## config.mk

```make
export PLATFORM = asap7
export DESIGN_NAME = seq_det101_sched
export DESIGN_NICKNAME = d
export VERILOG_FILES = /design/src/rtl/seq_det101_sched.sv
export SDC_FILE = /design/constraint.sdc
export NUM_CORES = 1
export LEC_CHECK = 0
export BUFFER_PORTS_ARGS = -buffer_cell BUFx2_ASAP7_75t_R
export CORE_MARGIN = 1
export CORE_UTILIZATION = 30
export CORNER = BC
export DETAILED_ROUTE_END_ITERATION = 8
export GPL_TIMING_DRIVEN = 0
export PLACE_DENSITY_LB_ADDON = 0.1
export SYNTH_ARGS = -nofsm -noshare
export SYNTH_HDL_FRONTEND = slang
export SYNTH_SLANG_ARGS = --single-unit
```

## constraint.sdc

```tcl
# times in ps, capacitances in fF
create_clock -name clk -period 420 [get_ports clk]
set_clock_uncertainty 20 [all_clocks]
set_input_delay 63 -clock clk [delete_from_list [all_inputs] [get_ports clk]]
set_output_delay 63 -clock clk [all_outputs]
set_load 3 [all_outputs]
```

## src/rtl/seq_det101_sched.sv

```systemverilog
// Round-robin scheduler sharing one serial "101" Mealy detector between two requesters.
// Define SEQ_DET_NOVLP_EN for non-overlapping detection; default is overlapping.
module seq_det101_sched #(
  parameter int unsigned W  = 16,
  parameter int unsigned CW = 5
) (
  input  logic          clk,
  input  logic          rst,
  input  logic [1:0]    req,
  input  logic [W-1:0]  data0,
  input  logic [W-1:0]  data1,
  output logic [1:0]    gnt,
  output logic          busy,
  output logic          x_out,
  output logic          y_out,
  output logic [1:0]    done,
  output logic [CW-1:0] count
);

  localparam int unsigned BW = $clog2(W);
  localparam logic [BW-1:0] LastBit = BW'(W - 1);
  localparam logic [CW-1:0] CntMax  = '1;

  localparam logic [1:0] StIdle  = 2'd0;
  localparam logic [1:0] StShift = 2'd1;
  localparam logic [1:0] StDone  = 2'd2;

  localparam logic [1:0] DetS0 = 2'd0;
  localparam logic [1:0] DetS1 = 2'd1;
  localparam logic [1:0] DetS2 = 2'd2;

  logic [1:0]    state_q, state_d;
  logic [1:0]    det_q, det_d, det_nxt;
  logic [W-1:0]  shreg_q, shreg_d;
  logic [BW-1:0] bit_cnt_q, bit_cnt_d;
  logic [CW-1:0] count_q, count_d;
  logic          owner_q, owner_d;
  logic          last_q, last_d;
  logic          win;
  logic          in_shift;
  logic          first_bit;

  assign in_shift  = (state_q == StShift);
  assign first_bit = in_shift && (bit_cnt_q == '0);

  // Tie goes to whoever was not served last; reset value makes req0 win the first tie.
  assign win = (req == 2'b11) ? ~last_q : req[1];

  assign x_out = in_shift & shreg_q[W-1];
  assign y_out = in_shift && (det_q == DetS2) && x_out;
  assign busy  = (state_q == StShift) || (state_q == StDone);
  assign gnt   = first_bit ? {owner_q, ~owner_q} : 2'b00;
  assign done  = (state_q == StDone) ? {owner_q, ~owner_q} : 2'b00;
  assign count = count_q;

  always_comb begin
    det_nxt = DetS0;
    case (det_q)
      DetS0: det_nxt = x_out ? DetS1 : DetS0;
      DetS1: det_nxt = x_out ? DetS1 : DetS2;
      DetS2: begin
`ifdef SEQ_DET_NOVLP_EN
        det_nxt = DetS0;
`else
        det_nxt = x_out ? DetS1 : DetS0;
`endif
      end
      default: det_nxt = DetS0;
    endcase
  end

  always_comb begin
    state_d   = state_q;
    det_d     = det_q;
    shreg_d   = shreg_q;
    bit_cnt_d = bit_cnt_q;
    count_d   = count_q;
    owner_d   = owner_q;
    last_d    = last_q;
    case (state_q)
      StIdle: begin
        if (|req) begin
          owner_d   = win;
          shreg_d   = win ? data1 : data0;
          count_d   = '0;
          bit_cnt_d = '0;
          det_d     = DetS0;
          state_d   = StShift;
        end
      end
      StShift: begin
        shreg_d   = shreg_q << 1;
        det_d     = det_nxt;
        bit_cnt_d = bit_cnt_q + BW'(1);
        if (y_out && (count_q != CntMax)) begin
          count_d = count_q + CW'(1);
        end
        if (bit_cnt_q == LastBit) begin
          state_d = StDone;
        end
      end
      StDone: begin
        // Words are independent: no detector history carries into the next one.
        det_d   = DetS0;
        last_d  = owner_q;
        state_d = StIdle;
      end
      default: state_d = StIdle;
    endcase
  end

  always_ff @(posedge clk) begin
    if (!rst) begin
      state_q   <= StIdle;
      det_q     <= DetS0;
      shreg_q   <= '0;
      bit_cnt_q <= '0;
      count_q   <= '0;
      owner_q   <= 1'b0;
      last_q    <= 1'b1;
    end else begin
      state_q   <= state_d;
      det_q     <= det_d;
      shreg_q   <= shreg_d;
      bit_cnt_q <= bit_cnt_d;
      count_q   <= count_d;
      owner_q   <= owner_d;
      last_q    <= last_d;
    end
  end

endmodule
```

# ---- Word level (Yosys, flattened, before mapping)
# Cells that the tools add are included.
dict set report totals {
  regBits 31
  inputBits 36
}
dict set report classes {
  addsub 2
  eq_ne 10
  n_mux 19
  bitwise_logic 3
  n_reduce_logical 17
}
# op count
set ops {}
lappend ops {{16-bit two-way mux} 2}
lappend ops {{16-bit one-hot mux with 2 select lines} 1}
lappend ops {{2-bit two-way mux} 6}
lappend ops {{5-bit two-way mux} 2}
lappend ops {{5-bit one-hot mux with 2 select lines} 1}
lappend ops {{2-bit one-hot mux with 2 select lines} 2}
lappend ops {{4-bit one-hot mux with 2 select lines} 1}
lappend ops {{2-bit AND reduction} 4}
lappend ops {{2-bit == test, second input constant} 3}
lappend ops {{2-bit one-hot mux with 3 select lines} 1}
lappend ops {{5-bit by 1-bit adder with 5-bit output, second input constant} 1}
lappend ops {{5-bit inequality test, second input constant} 1}
lappend ops {{4-bit by 1-bit adder with 4-bit output, second input constant} 1}
lappend ops {{2-bit by 1-bit == test with 1-bit output, second input constant} 2}
lappend ops {{4-bit == test, second input constant} 1}
lappend ops {{1-bit logical AND} 4}
lappend ops {{2-bit logical NOT} 2}
lappend ops {{4-bit logical NOT} 1}
lappend ops {{4-bit two-way mux} 1}
lappend ops {{2-bit by 1-bit inequality test with 1-bit output, second input constant} 2}
lappend ops {{2-bit OR reduction} 2}
lappend ops {{3-bit AND reduction} 1}
lappend ops {{3-bit nonzero test} 1}
lappend ops {{1-bit two-way mux} 2}
lappend ops {{5 further kinds} 6}

# ---- Depth between registers and ports, before layout
# Gate-level depths: netlist (run 1).
dict set report depth {
  word_depth 6
  mapped_depth 7
}

# ---- Worst setup path after synthesis (run 1)
# OpenSTA, ideal clock, no wires.
dict set report synth_timing {
  path_kind {register to output}
  startpoint {register state_q[0]}
  endpoint {output busy}
  arrival_ps 123.8
  setup_slack_ps 213.2
  stages_incl_launch_ff 6
  cell_sequence {DFFHQNx1 > BUFx6f > INVx6 > NAND2x1 > BUFx3 > NAND2x1}
}
dict set report synth_between {
  elab_chain_len 2
}
# element line_no
set synth_rtl {}
lappend synth_rtl {{from (decl)} 32} ;# logic [1:0] state_q, state_d;
lappend synth_rtl {{from (signal assigned)} 114} ;# state_q <= StIdle;
lappend synth_rtl {{from (signal assigned)} 122} ;# state_q <= state_d;
lappend synth_rtl {{2-bit by 1-bit == test with 1-bit output or 2-bit == test (tied branches)} 51} ;# assign busy = (state_q == StShift) || (state_q == StDone);
lappend synth_rtl {{1-bit logical OR (*)} 51}
lappend synth_rtl {{to (decl)} 13} ;# output logic busy,
# Mark *: on every way between the ends. The rest lies on a longest branch, timed or not.

# ---- Worst setup path in the final report (run 1)
dict set report layout_timing {
  startpoint {register state_q[1]}
  endpoint {output busy}
}
# Same word-level chain as after synthesis.

==> summary.txt, run 1 <==
Floorplanning
  – Die Outline Area: about 130 sq um
  – Placeable core area: 84.8 sq um
  – Ports: 48
  – Chip Height: 11.3 microns
  – Initial standard-cell utilization of the core: 30.5%
  – Row count: 34
  – Width of the chip: 11.3 microns

Worst setup path
  – Critical path cell sequence: BUFx2 -> NAND2x1 -> BUFx3 -> NAND2x1 -> BUFx2
  – Kind of critical path: reg2out
  – Data required, critical path: 337 ps
  – Delay-heaviest family, CP: buffers and inverters
  – Largest stage delay on the critical path: 36 ps
  – Crit path launch type: register
  – Arrival time of the worst setup path: 184 ps
  – Slowest cell on crit path: DFFHQNx1_ASAP7_75t_R
  – Maximum fanout along the worst path: 10
  – Worst Setup End Kind: primary output
  – Count of buffering cells on the critical path with inverters included: 3

CTS
  – Total of hold buffers inserted after clock tree synthesis: 0
  – Maximum root-to-sink buffer count: 2
  – CTS tree: done
  – TritonCTS Buffers: 5
  – H-tree Lvls: 2
  – Number of setup buffers added after CTS: 0
  – Root buffer cell: BUFx2_ASAP7_75t_R
  – Post-CTS resize count: 0
  – Clock Sinks: 31
  – Worst-skew pair later-pin latency: around 37 ps
  – Clock input transition at the sequential cells of the worst setup and hold paths: 23 ps

STA
  – Total Negative Setup Slacks: 0 ps
  – Slew at the pin closest to its max-slew limit: roughly 48 ps
  – Post-route worst hold slack: 24.6 ps
  – Final count of hold timing violations: 0
  – Unrepaired setup endpoints after global routing: false
  – Fmax: ~3.7 GHz
  – Crit path time final: ~270 ps
  – Number of setup violations in the final report: 0
  – Headroom to the max-slew limit: 85.1%
  – Share of the cycle needed by the critical path after routing: 63.6%
  – Count of pins over their slew limit: 0

Yosys
  – Most repeated cell in the gate-level netlist after synthesis: OA21x2_ASAP7_75t_R
  – Ys flop type: DFFHQNx1_ASAP7_75t_R
  – Post-Synthesis Net Count: 242
  – Gate Count Post-Synth: 206
  – Proportion of synthesized chip area in sequential cells: a little over a third
  – #FFs+latches synth: 31
  – Distinct cell type count of the synthesized netlist: 25
  – Count of warnings emitted by yosys: 1
  – Mapped cell area: 25.9 sq um
  – Synth area leader: DFFHQNx1_ASAP7_75t_R
  – Synth top cells by count: OA21x2_ASAP7_75t_R, AND2x2_ASAP7_75t_R, DFFHQNx1_ASAP7_75t_R
  – Area contributors post-synth: DFFHQNx1_ASAP7_75t_R, OA21x2_ASAP7_75t_R, AND2x2_ASAP7_75t_R
  – Share of the synthesized area in the top cell type: 34.9%
  – Avg Synthesized Cell Area: 0.126 sq um
  – Asr flop ratio synth: 0%

Route
  – Final wirelength: 534 microns
  – DRC violation total after the first TritonRoute iteration: 26
  – Average vias per placed instance: between 5 and 6
  – Residual DRC count: 0
  – Iteration count of the initial detailed-routing pass: 2
  – Wire length per cell: 1.62 microns
  – Count of vias placed by the detailed router: 1,919
  – Antenna-violating nets left: 0

Finish
  – Count of antenna diodes in the layout: 0
  – Layout cell share with drive strength beyond 1: 57.1%
  – Filler cell count in the final layout: 465
  – Multi-input gate area in the final layout: 15.0 sq um
  – Total number of nets in the final design: a little under 300
  – Reg area: 9.04 sq um
  – Layout area overhead: 23.9%

Place
  – Post-detail-place hpwl: 408 microns
  – Quantity of I/O buffers inserted on ports: 47
  – RePlAce Congestion: 0.539

Run status
  – Result of the run: completed

Pwr
  – Total power per unit cell area: 8220 nW/um^2
  – Leakage power total: 0.0200 uW
  – Worst ir drop on vdd: around 1.4 mV

GRT
  – Wire length of the first global-routing pass: 878 microns
  – Via count of the first global-routing pass: ~1,900
  – Pin count of the biggest net entering global routing: 11
  – Total gr overflow: 0
  – GRT Util Overall: 5.48%

Worst hold path
  – Hold WC Path Type: in2reg

Flow run
  – MaxCap Viol Count: 0
## power breakdown
group,switching [uW],internal [uW]
Sequential,5.71,119
Clock,41.4,39.0
Combinational,27.0,31.8
Total,74.1,190
## routing by layer
| metal | global-route usage [%] | routed length (microns) |
|---|---|---|
| M5 | 2.28 | 26 |
| M4 | 2.10 | 35 |
| M7 | 0 | 0 |
| M6 | 0 | 0 |
| M3 | 10.4 | 243 |
| M2 | 12.1 | 229 |
## cell usage in the layout, fill, tap and decap left out, types with 3 or more instances in the layout
cell,n
BUFx2_ASAP7_75t_R,58
AND2x2_ASAP7_75t_R,33
AOI21x1_ASAP7_75t_R,4
OAI21x1_ASAP7_75t_R,3
AOI221x1_ASAP7_75t_R,3
OAI22x1_ASAP7_75t_R,12
AND4x1_ASAP7_75t_R,3
OR3x1_ASAP7_75t_R,6
INVx1_ASAP7_75t_R,18
BUFx3_ASAP7_75t_R,4
NOR2x1_ASAP7_75t_R,4
AND3x1_ASAP7_75t_R,14
OA21x2_ASAP7_75t_R,42
AO21x1_ASAP7_75t_R,6
DFFHQNx1_ASAP7_75t_R,31
NAND2x1_ASAP7_75t_R,5
## kinds of logic (layout without fill, tap and decap cells)
logic type	after synthesis	after routing	share of synthesized area, %
compound gates	74	74	32.6
simple gates	71	71	25.4
flops	31	31	34.9
buf+inv	30	85	7.10
## registers in the layout, summed over array words and instances (netlist names)
signal     cells
count          5
shreg_q       16
owner_q        1
state_q        2
bit_cnt_q      4
last_q         1
det_q          2
## path summary, 6_finish.rpt
kind	start	end	slack (ps)	cells past startpoint
worst max-delay path	state_q[1]	busy	153	5
worst min-delay path	rst	bit_cnt_q[0]	25	3
worst max register to register	count[0]	count[2]	227	5
worst min register to register	last_q	last_q	31	2
## worst register-to-register path, stage delays in order, from the launching register on
cell	delay, ps
DFFHQNx1_ASAP7_75t_R	52
OR3x1_ASAP7_75t_R	33
OR3x1_ASAP7_75t_R	28
AO21x2_ASAP7_75t_R	27
AOI21x1_ASAP7_75t_R	10
OA21x2_ASAP7_75t_R	17
## cell type report
class / count / area share, %
repair buffers: 47 / 10.7
inverters: 19 / 2.82
clock buffers: 7 / 2.23
well taps: 68 / 6.18
flip-flops and latches: 31 / 28.2
clock inverters: 1 / 0.227
multi-input cells: 145 / 46.8
plain buffers: 11 / 2.91
## stage by stage
step                      setup slack [ps]  total power (uW)  util, %  area [sq um]  cells
after floorplan                        213               175        -          25.9    206
after global placement                 191               188     36.9          31.3    321
after detailed placement               192               188     36.9          31.3    321
after CTS                              150               266     37.8          32.1    329
after global routing                   144               272     37.8          32.1    329
final                                  153               264     37.8          32.1    329
Note: power is estimated with default switching activity, not from simulation.
==> inputs of run 2 (changes only) <==
- ABC_AREA: not set -> 1
- clock period: 420 -> 220 ps (I/O delays scaled with it)
==> run 2 against run 1 <==
Compared with the run above: core utilization increased by 0.57 points; sequential share of layout area decreased by 2.2 points; die area increased by 7.1%; highest routed layer unchanged; first-iteration DRC count increased by 7.7%; largest power group unchanged; final area increased by 8.8%; register-to-register slack got worse by 210 ps; worst setup slack got worse by 150 ps; sequential power increased by 90%; critical endpoint unchanged; critical path depth unchanged.
==> summary.txt, run 2 <==
Floorplanning
  – Row count: 35
  – Initial standard-cell utilization of the core: between 30% and 40%
  – Placeable core area: approximately 91 sq um
  – Chip Height: around 12 microns
  – Ports: 48
  – Die Outline Area: 136 sq um
  – Width of the chip: 11.7 microns

STA
  – Count of pins over their slew limit: 0
  – Final critical-path setup slack: 7.17 ps
  – Fmax: ~4.7 GHz
  – Unrepaired setup endpoints after global routing: false
  – Share of the cycle needed by the critical path after routing: 96.7%
  – Final count of hold timing violations: 0
  – Headroom to the max-slew limit: 75.4%
  – Total Negative Setup Slacks: 0 ps
  – Crit path time final: 213 ps
  – Slew at the pin closest to its max-slew limit: 78.9 ps
  – Number of setup violations in the final report: 0
  – Post-route worst hold slack: 1.34 ps

Finish
  – Highest-count cells in the layout ignoring fill and taps: BUFx2_ASAP7_75t_R, NAND2x1_ASAP7_75t_R, DFFHQNx1_ASAP7_75t_R, AOI21x1_ASAP7_75t_R
  – Register with the highest flop count: shreg_q
  – Layout cell share with drive strength beyond 1: 42.7%
  – Number of flip-flops under the largest register name: 16
  – Total number of nets in the final design: between 300 and 400
  – Leading cell type in the layout, fill and taps excluded: BUFx2_ASAP7_75t_R
  – Filler cell count in the final layout: about 520
  – Layout area overhead: 24.1%
  – Count of antenna diodes in the layout: 0

Route
  – Iteration count of the initial detailed-routing pass: 2
  – Average vias per placed instance: 5.53
  – Count of vias placed by the detailed router: 2,009
  – Length of routed M4 wiring: 34 microns
  – Final wirelength: about 570 microns
  – DRC violation total after the first TritonRoute iteration: 28
  – Wire length per cell: ~1.6 microns
  – Routed wl M3: 255 microns
  – Antenna-violating nets left: 0
  – M2 routed wirelength after detailed routing: 248 microns
  – Residual DRC count: 0

Worst hold path
  – Hold WC Path Type: in2reg

Yosys
  – Share of the synthesized area in the top cell type: 32.2%
  – Post-Synthesis Net Count: 268
  – Synth top cells by count: NAND2x1_ASAP7_75t_R, DFFHQNx1_ASAP7_75t_R, AOI21x1_ASAP7_75t_R
  – Ys flop type: DFFHQNx1_ASAP7_75t_R
  – Avg Synthesized Cell Area: 0.121 sq um
  – Asr flop ratio synth: 0%
  – Area contributors post-synth: DFFHQNx1_ASAP7_75t_R, NAND2x1_ASAP7_75t_R, AOI21x1_ASAP7_75t_R
  – Count of warnings emitted by yosys: 1
  – Synth area leader: DFFHQNx1_ASAP7_75t_R
  – Most repeated cell in the gate-level netlist after synthesis: NAND2x1_ASAP7_75t_R
  – Mapped cell area: 28.1 sq um
  – Proportion of synthesized chip area in sequential cells: between 30 and 40%
  – Gate Count Post-Synth: 232
  – #FFs+latches synth: 31
  – Distinct cell type count of the synthesized netlist: 27

GRT
  – Pin count of the biggest net entering global routing: 11
  – GRT Util Overall: 5.31%
  – Via count of the first global-routing pass: 2,075
  – Total gr overflow: 0
  – Wire length of the first global-routing pass: around 900 microns

Worst setup path
  – Kind of critical path: reg2out
  – Maximum fanout along the worst path: 6
  – Worst Setup End Kind: primary output
  – Arrival time of the worst setup path: ~160 ps
  – Crit path launch type: register
  – Data required, critical path: 167 ps

CTS
  – Clock Sinks: 31
  – Worst-skew pair later-pin latency: 37 ps
  – H-tree Lvls: 2
  – CTS tree: done
  – Maximum root-to-sink buffer count: 2
  – Clock input transition at the sequential cells of the worst setup and hold paths: roughly 22 ps
  – TritonCTS Buffers: 5
  – Root buffer cell: BUFx2_ASAP7_75t_R

Place
  – Post-detail-place hpwl: 439 microns
  – Dpl ws: -0.595 ps
  – Quantity of I/O buffers inserted on ports: between 40 and 50
  – RePlAce Congestion: 0.527

Pwr
  – P_int: 359 uW
  – Switching share of power: 29.2%
  – Combinational share of power: about a quarter
  – Psw: 148 uW
  – Clk pwr share: 28.7%
  – Leakage power total: 0.0216 uW
  – Sequential share of power: 46.3%
  – Total power: a little over 500 uW
  – Total power per unit cell area: 14,600 nW/um^2
  – Worst ir drop on vdd: 3.14 mV

Run status
  – Result of the run: completed

Flow run
  – MaxCap Viol Count: 0
run 2: changes by cell type after synthesis, sizes merged, moves of 15 or more:
| cell | delta |
|---|---|
| AOI21 | +21 |
| NAND2 | +38 |
| AO21 | +15 |
| OA21 | -19 |
| AND2 | -28 |
run 2: final timing paths:
path	slack, ps	endpoint	cells past startpoint	startpoint
max	7	busy	5	state_q[0]
min	1	shreg_q[3]	4	data0[3]
max reg2reg	15	shreg_q[9]	8	state_q[1]
min reg2reg	20	count[4]	1	count[4]
run 2: kinds of logic (layout without fill, tap and decap cells):
logic type | Yosys count | count (layout) | share of synthesized area, %
AOI/OAI and AO/OA | 79 | 79 | 29.4
DFF | 31 | 31 | 32.2
and+or+nand+nor | 88 | 88 | 30.0
buffers and inverters | 34 | 95 | 8.45
run 2: worst max-delay path, cell delays in order (launching register included):
cell and delay, ps:
DFFHQNx1_ASAP7_75t_R 40, BUFx6f_ASAP7_75t_R 18, INVx1_ASAP7_75t_R 13, NOR2x1_ASAP7_75t_R 16, OR2x2_ASAP7_75t_R 19, BUFx2_ASAP7_75t_R 16
run 2: stage by stage:
stage | instance area [sq um] | cells | util, %
5_1_grt | 34.9 | 363 | 38.4
3_3_place_gp | 33.6 | 349 | 37.0
4_1_cts | 34.6 | 360 | 38.1
3_5_place_dp | 33.6 | 349 | 37.0
2_1_floorplan | 28.1 | 232 | -
6_report | 34.9 | 363 | 38.4
run 2: layout make-up:
class,count,area [sq um],share of cell area [%]
clock buffers,7,0.714,2.05
inverters,24,1.24,3.55
multi-input cells,167,16.7,47.8
repair buffers,55,4.08,11.7
flip-flops and latches,31,9.05,26.0
well taps,70,2.04,5.85
plain buffers,9,1.06,3.05
run 2: what timing repair did:
action	4_1_cts	5_1_grt
hold buffers	2	1
resized for setup	1	0
hold endpoints to repair	2	1
endpoints found under the setup margin	3	1
pin swaps	1	1
setup buffers	3	2
run 2: power groups by stage:
stage                     Sequential, uW  Combinational (uW)  Clock (uW)
final                                235                 127         146
after global placement               243                 126           0
after detailed placement             244                 126           0
after floorplan                      243                97.5           0
after CTS                            235                 128         149
after global routing                 236                 134         155
run 2: routing by layer:
layer  up-vias  GRT usage, %  share of wire, %
M1         886             -                 -
M2        1035          11.3                44
M3          65          10.2                45
M4          23          2.25               6.0
M5           0          2.20               4.8
M6           0             0                 0
M7           -             0                 0
==> inputs of run 3 (changes only) <==
- ABC_AREA: 1 -> 0
==> run 3 against run 2 <==
Compared with the run above: total power is 1.1% higher; worst hold slack improved by 0.39 ps; clock-buffer cell count did not move; fmax down 0.67%; highest routed layer unchanged.
==> summary.txt, run 3 (synthesis results as in run 1) <==
Pwr
  – Total power per unit cell area: 15,400 nW/um^2
  – Switching share of power: between 20 and 30%
  – Sequential share of power: 46.3%
  – Clk pwr share: a little under a third
  – Leakage power total: 0.0210 uW
  – Combinational share of power: 23.7%
  – P_int: 369 uW
  – Worst ir drop on vdd: 2.79 mV
  – Psw: about 140 uW

Finish
  – Register with the highest flop count: shreg_q
  – Number of flip-flops under the largest register name: 16
  – Leading cell type in the layout, fill and taps excluded: BUFx2_ASAP7_75t_R
  – Post-route non-filler standard cell count: 334
  – Highest-count cells in the layout ignoring fill and taps: BUFx2_ASAP7_75t_R, OA21x2_ASAP7_75t_R, AND2x2_ASAP7_75t_R, DFFHQNx1_ASAP7_75t_R, INVx1_ASAP7_75t_R
  – Layout area overhead: 28.6%
  – Post-route cell area: about 33 sq um
  – Filler cell count in the final layout: 470
  – Layout cell share with drive strength beyond 1: 59.8%
  – Count of antenna diodes in the layout: 0
  – Total number of nets in the final design: 301

Worst setup path
  – Largest stage delay on the critical path: about 40 ps
  – CP dominant cell by count: BUFx6f_ASAP7_75t_R
  – Timing startpoint of the critical path: state_q[0]
  – Slowest cell on crit path: DFFHQNx1_ASAP7_75t_R
  – Arrival time of the worst setup path: 161 ps
  – Maximum fanout along the worst path: 5
  – Flop2flop setup slack: 23 ps
  – Crit path launch type: register
  – Critical register-to-register path endpoint: shreg_q[5]
  – Worst r2r path cells: 6
  – Data required, critical path: 167 ps
  – Worst Setup End Kind: primary output
  – Critical path cell sequence: BUFx6f -> INVx6 -> AND3x4 -> AND5x2 -> BUFx6f
  – Worst reg2reg path startpoint: state_q[0]
  – Kind of critical path: reg2out
  – Last element of the critical path: gnt[0]

Route
  – Count of vias placed by the detailed router: 1,958
  – Final wirelength: 534 microns
  – DRC violation total after the first TritonRoute iteration: 31
  – Wire length per cell: 1.60 microns
  – Residual DRC count: 0
  – Average vias per placed instance: 5.86
  – Antenna-violating nets left: 0
  – Iteration count of the initial detailed-routing pass: 2

STA
  – Headroom to the max-slew limit: 85.1%
  – Number of setup violations in the final report: 0
  – Post-route worst hold slack: 1.73 ps
  – Fmax: 4.67 GHz
  – Final critical-path setup slack: roughly 5.7 ps
  – Crit path time final: around 210 ps
  – Unrepaired setup endpoints after global routing: true
  – Slew at the pin closest to its max-slew limit: ~48 ps
  – Count of pins over their slew limit: 0
  – Final count of hold timing violations: 0
  – Share of the cycle needed by the critical path after routing: 97.4%

GRT
  – Via count of the first global-routing pass: 1,954
  – GRT Util Overall: 5.53%
  – Pin count of the biggest net entering global routing: 11
  – Wire length of the first global-routing pass: 888 microns
  – Total gr overflow: 0

CTS
  – H-tree Lvls: 2
  – Maximum root-to-sink buffer count: 2
  – TritonCTS Buffers: 5
  – Worst-skew pair later-pin latency: between 30 and 40 ps
  – Clock Sinks: 31
  – Clock input transition at the sequential cells of the worst setup and hold paths: ~23 ps
  – Root buffer cell: BUFx2_ASAP7_75t_R
  – CTS tree: done

Floorplanning
  – Row count: 34
  – Chip Height: around 11 microns
  – Width of the chip: between 10 and 15 microns
  – Placeable core area: 84.8 sq um
  – Ports: 48
  – Die Outline Area: 127 sq um
  – Initial standard-cell utilization of the core: just over 30%

Place
  – Placed insts: 321
  – Quantity of I/O buffers inserted on ports: 47
  – Post-place instance area: 31.3 sq um
  – Dpl ws: 22.2 ps
  – Post-detail-place hpwl: 408 microns
  – RePlAce Congestion: 0.539

Run status
  – Result of the run: completed

Flow run
  – MaxCap Viol Count: 0

Worst hold path
  – Hold WC Path Type: in2reg
[run 3: cell types whose count changed in the layout (fill, tap and decap cells not counted), sizes merged, moves of 4 or more]
cell and delta:
AOI21 -21, OA21 +19, NAND2 -38, OAI22 +12, OR3 +6, AND2 +28
OR2 -10, AND3 +12, AO21 -15, NOR2 -10, INV -4
[run 3: worst min path at each step]
stage               cells past startpoint       from  slack, ps      endpoint
CTS                                     3  data0[13]        0.9   shreg_q[13]
detailed placement                      2     last_q         31        last_q
global placement                        2     last_q         31        last_q
floorplan                               2        rst         21  bit_cnt_q[0]
finish                                  3  data0[13]          2   shreg_q[13]
global route                            3  data0[14]        0.7   shreg_q[14]
[run 3: power by group through the flow]
stage	registers [uW]	clock network [uW]	logic, uW
floorplan	245	0	88.6
global placement	246	0	113
detailed placement	246	0	113
CTS	238	156	122
global route	239	162	128
finish	238	154	122
[run 3: repair_timing]
item / CTS / global route
hold buffers: 1 / 0
gates cloned: 0 / 0
pin swaps: 3 / 1
gates resized for setup: 12 / 1
hold endpoints to repair: 1 / 0
setup endpoints to repair: 4 / 3
setup buffers: 3 / 1
[run 3: per-stage QoR]
stage                     utilization (%)  total power, uW  setup TNS (ps)
after CTS                            39.1              516               0
after global routing                 39.3              529          -0.395
final                                39.3              513               0
after detailed placement             36.9              359               0
after floorplan                         -              334               0
after global placement               36.9              360               0
[run 3: critical path: cells and delay by family, from the launching register on]
| family | cells | cell delay [ps] |
|---|---|---|
| AND/OR/NAND/NOR | 2 | 46 |
| flip-flops | 1 | 40 |
| buffers and inverters | 3 | 37 |
[run 3: cell type report]
class,instances,area [sq um],share of cell area [%]
plain buffers,11,1.04,3.11
clock buffers,7,0.714,2.15
clock inverters,1,0.0729,0.219
inverters,19,0.919,2.76
multi-input cells,145,15.5,46.6
flip-flops and latches,31,9.04,27.2
well taps,68,1.98,5.96
repair buffers,52,3.99,12.0
[run 3: per-layer routing]
metal | vias up | GRT usage [%] | wire length (microns) | part of all wire (%)
M7 | - | 0 | 0 | 0
M6 | 0 | 0 | 0 | 0
M5 | 0 | 2.25 | 23 | 4.3
M4 | 25 | 2.07 | 34 | 6.4
M3 | 66 | 10.6 | 246 | 46
M2 | 1032 | 12.2 | 230 | 43
M1 | 835 | - | - | -
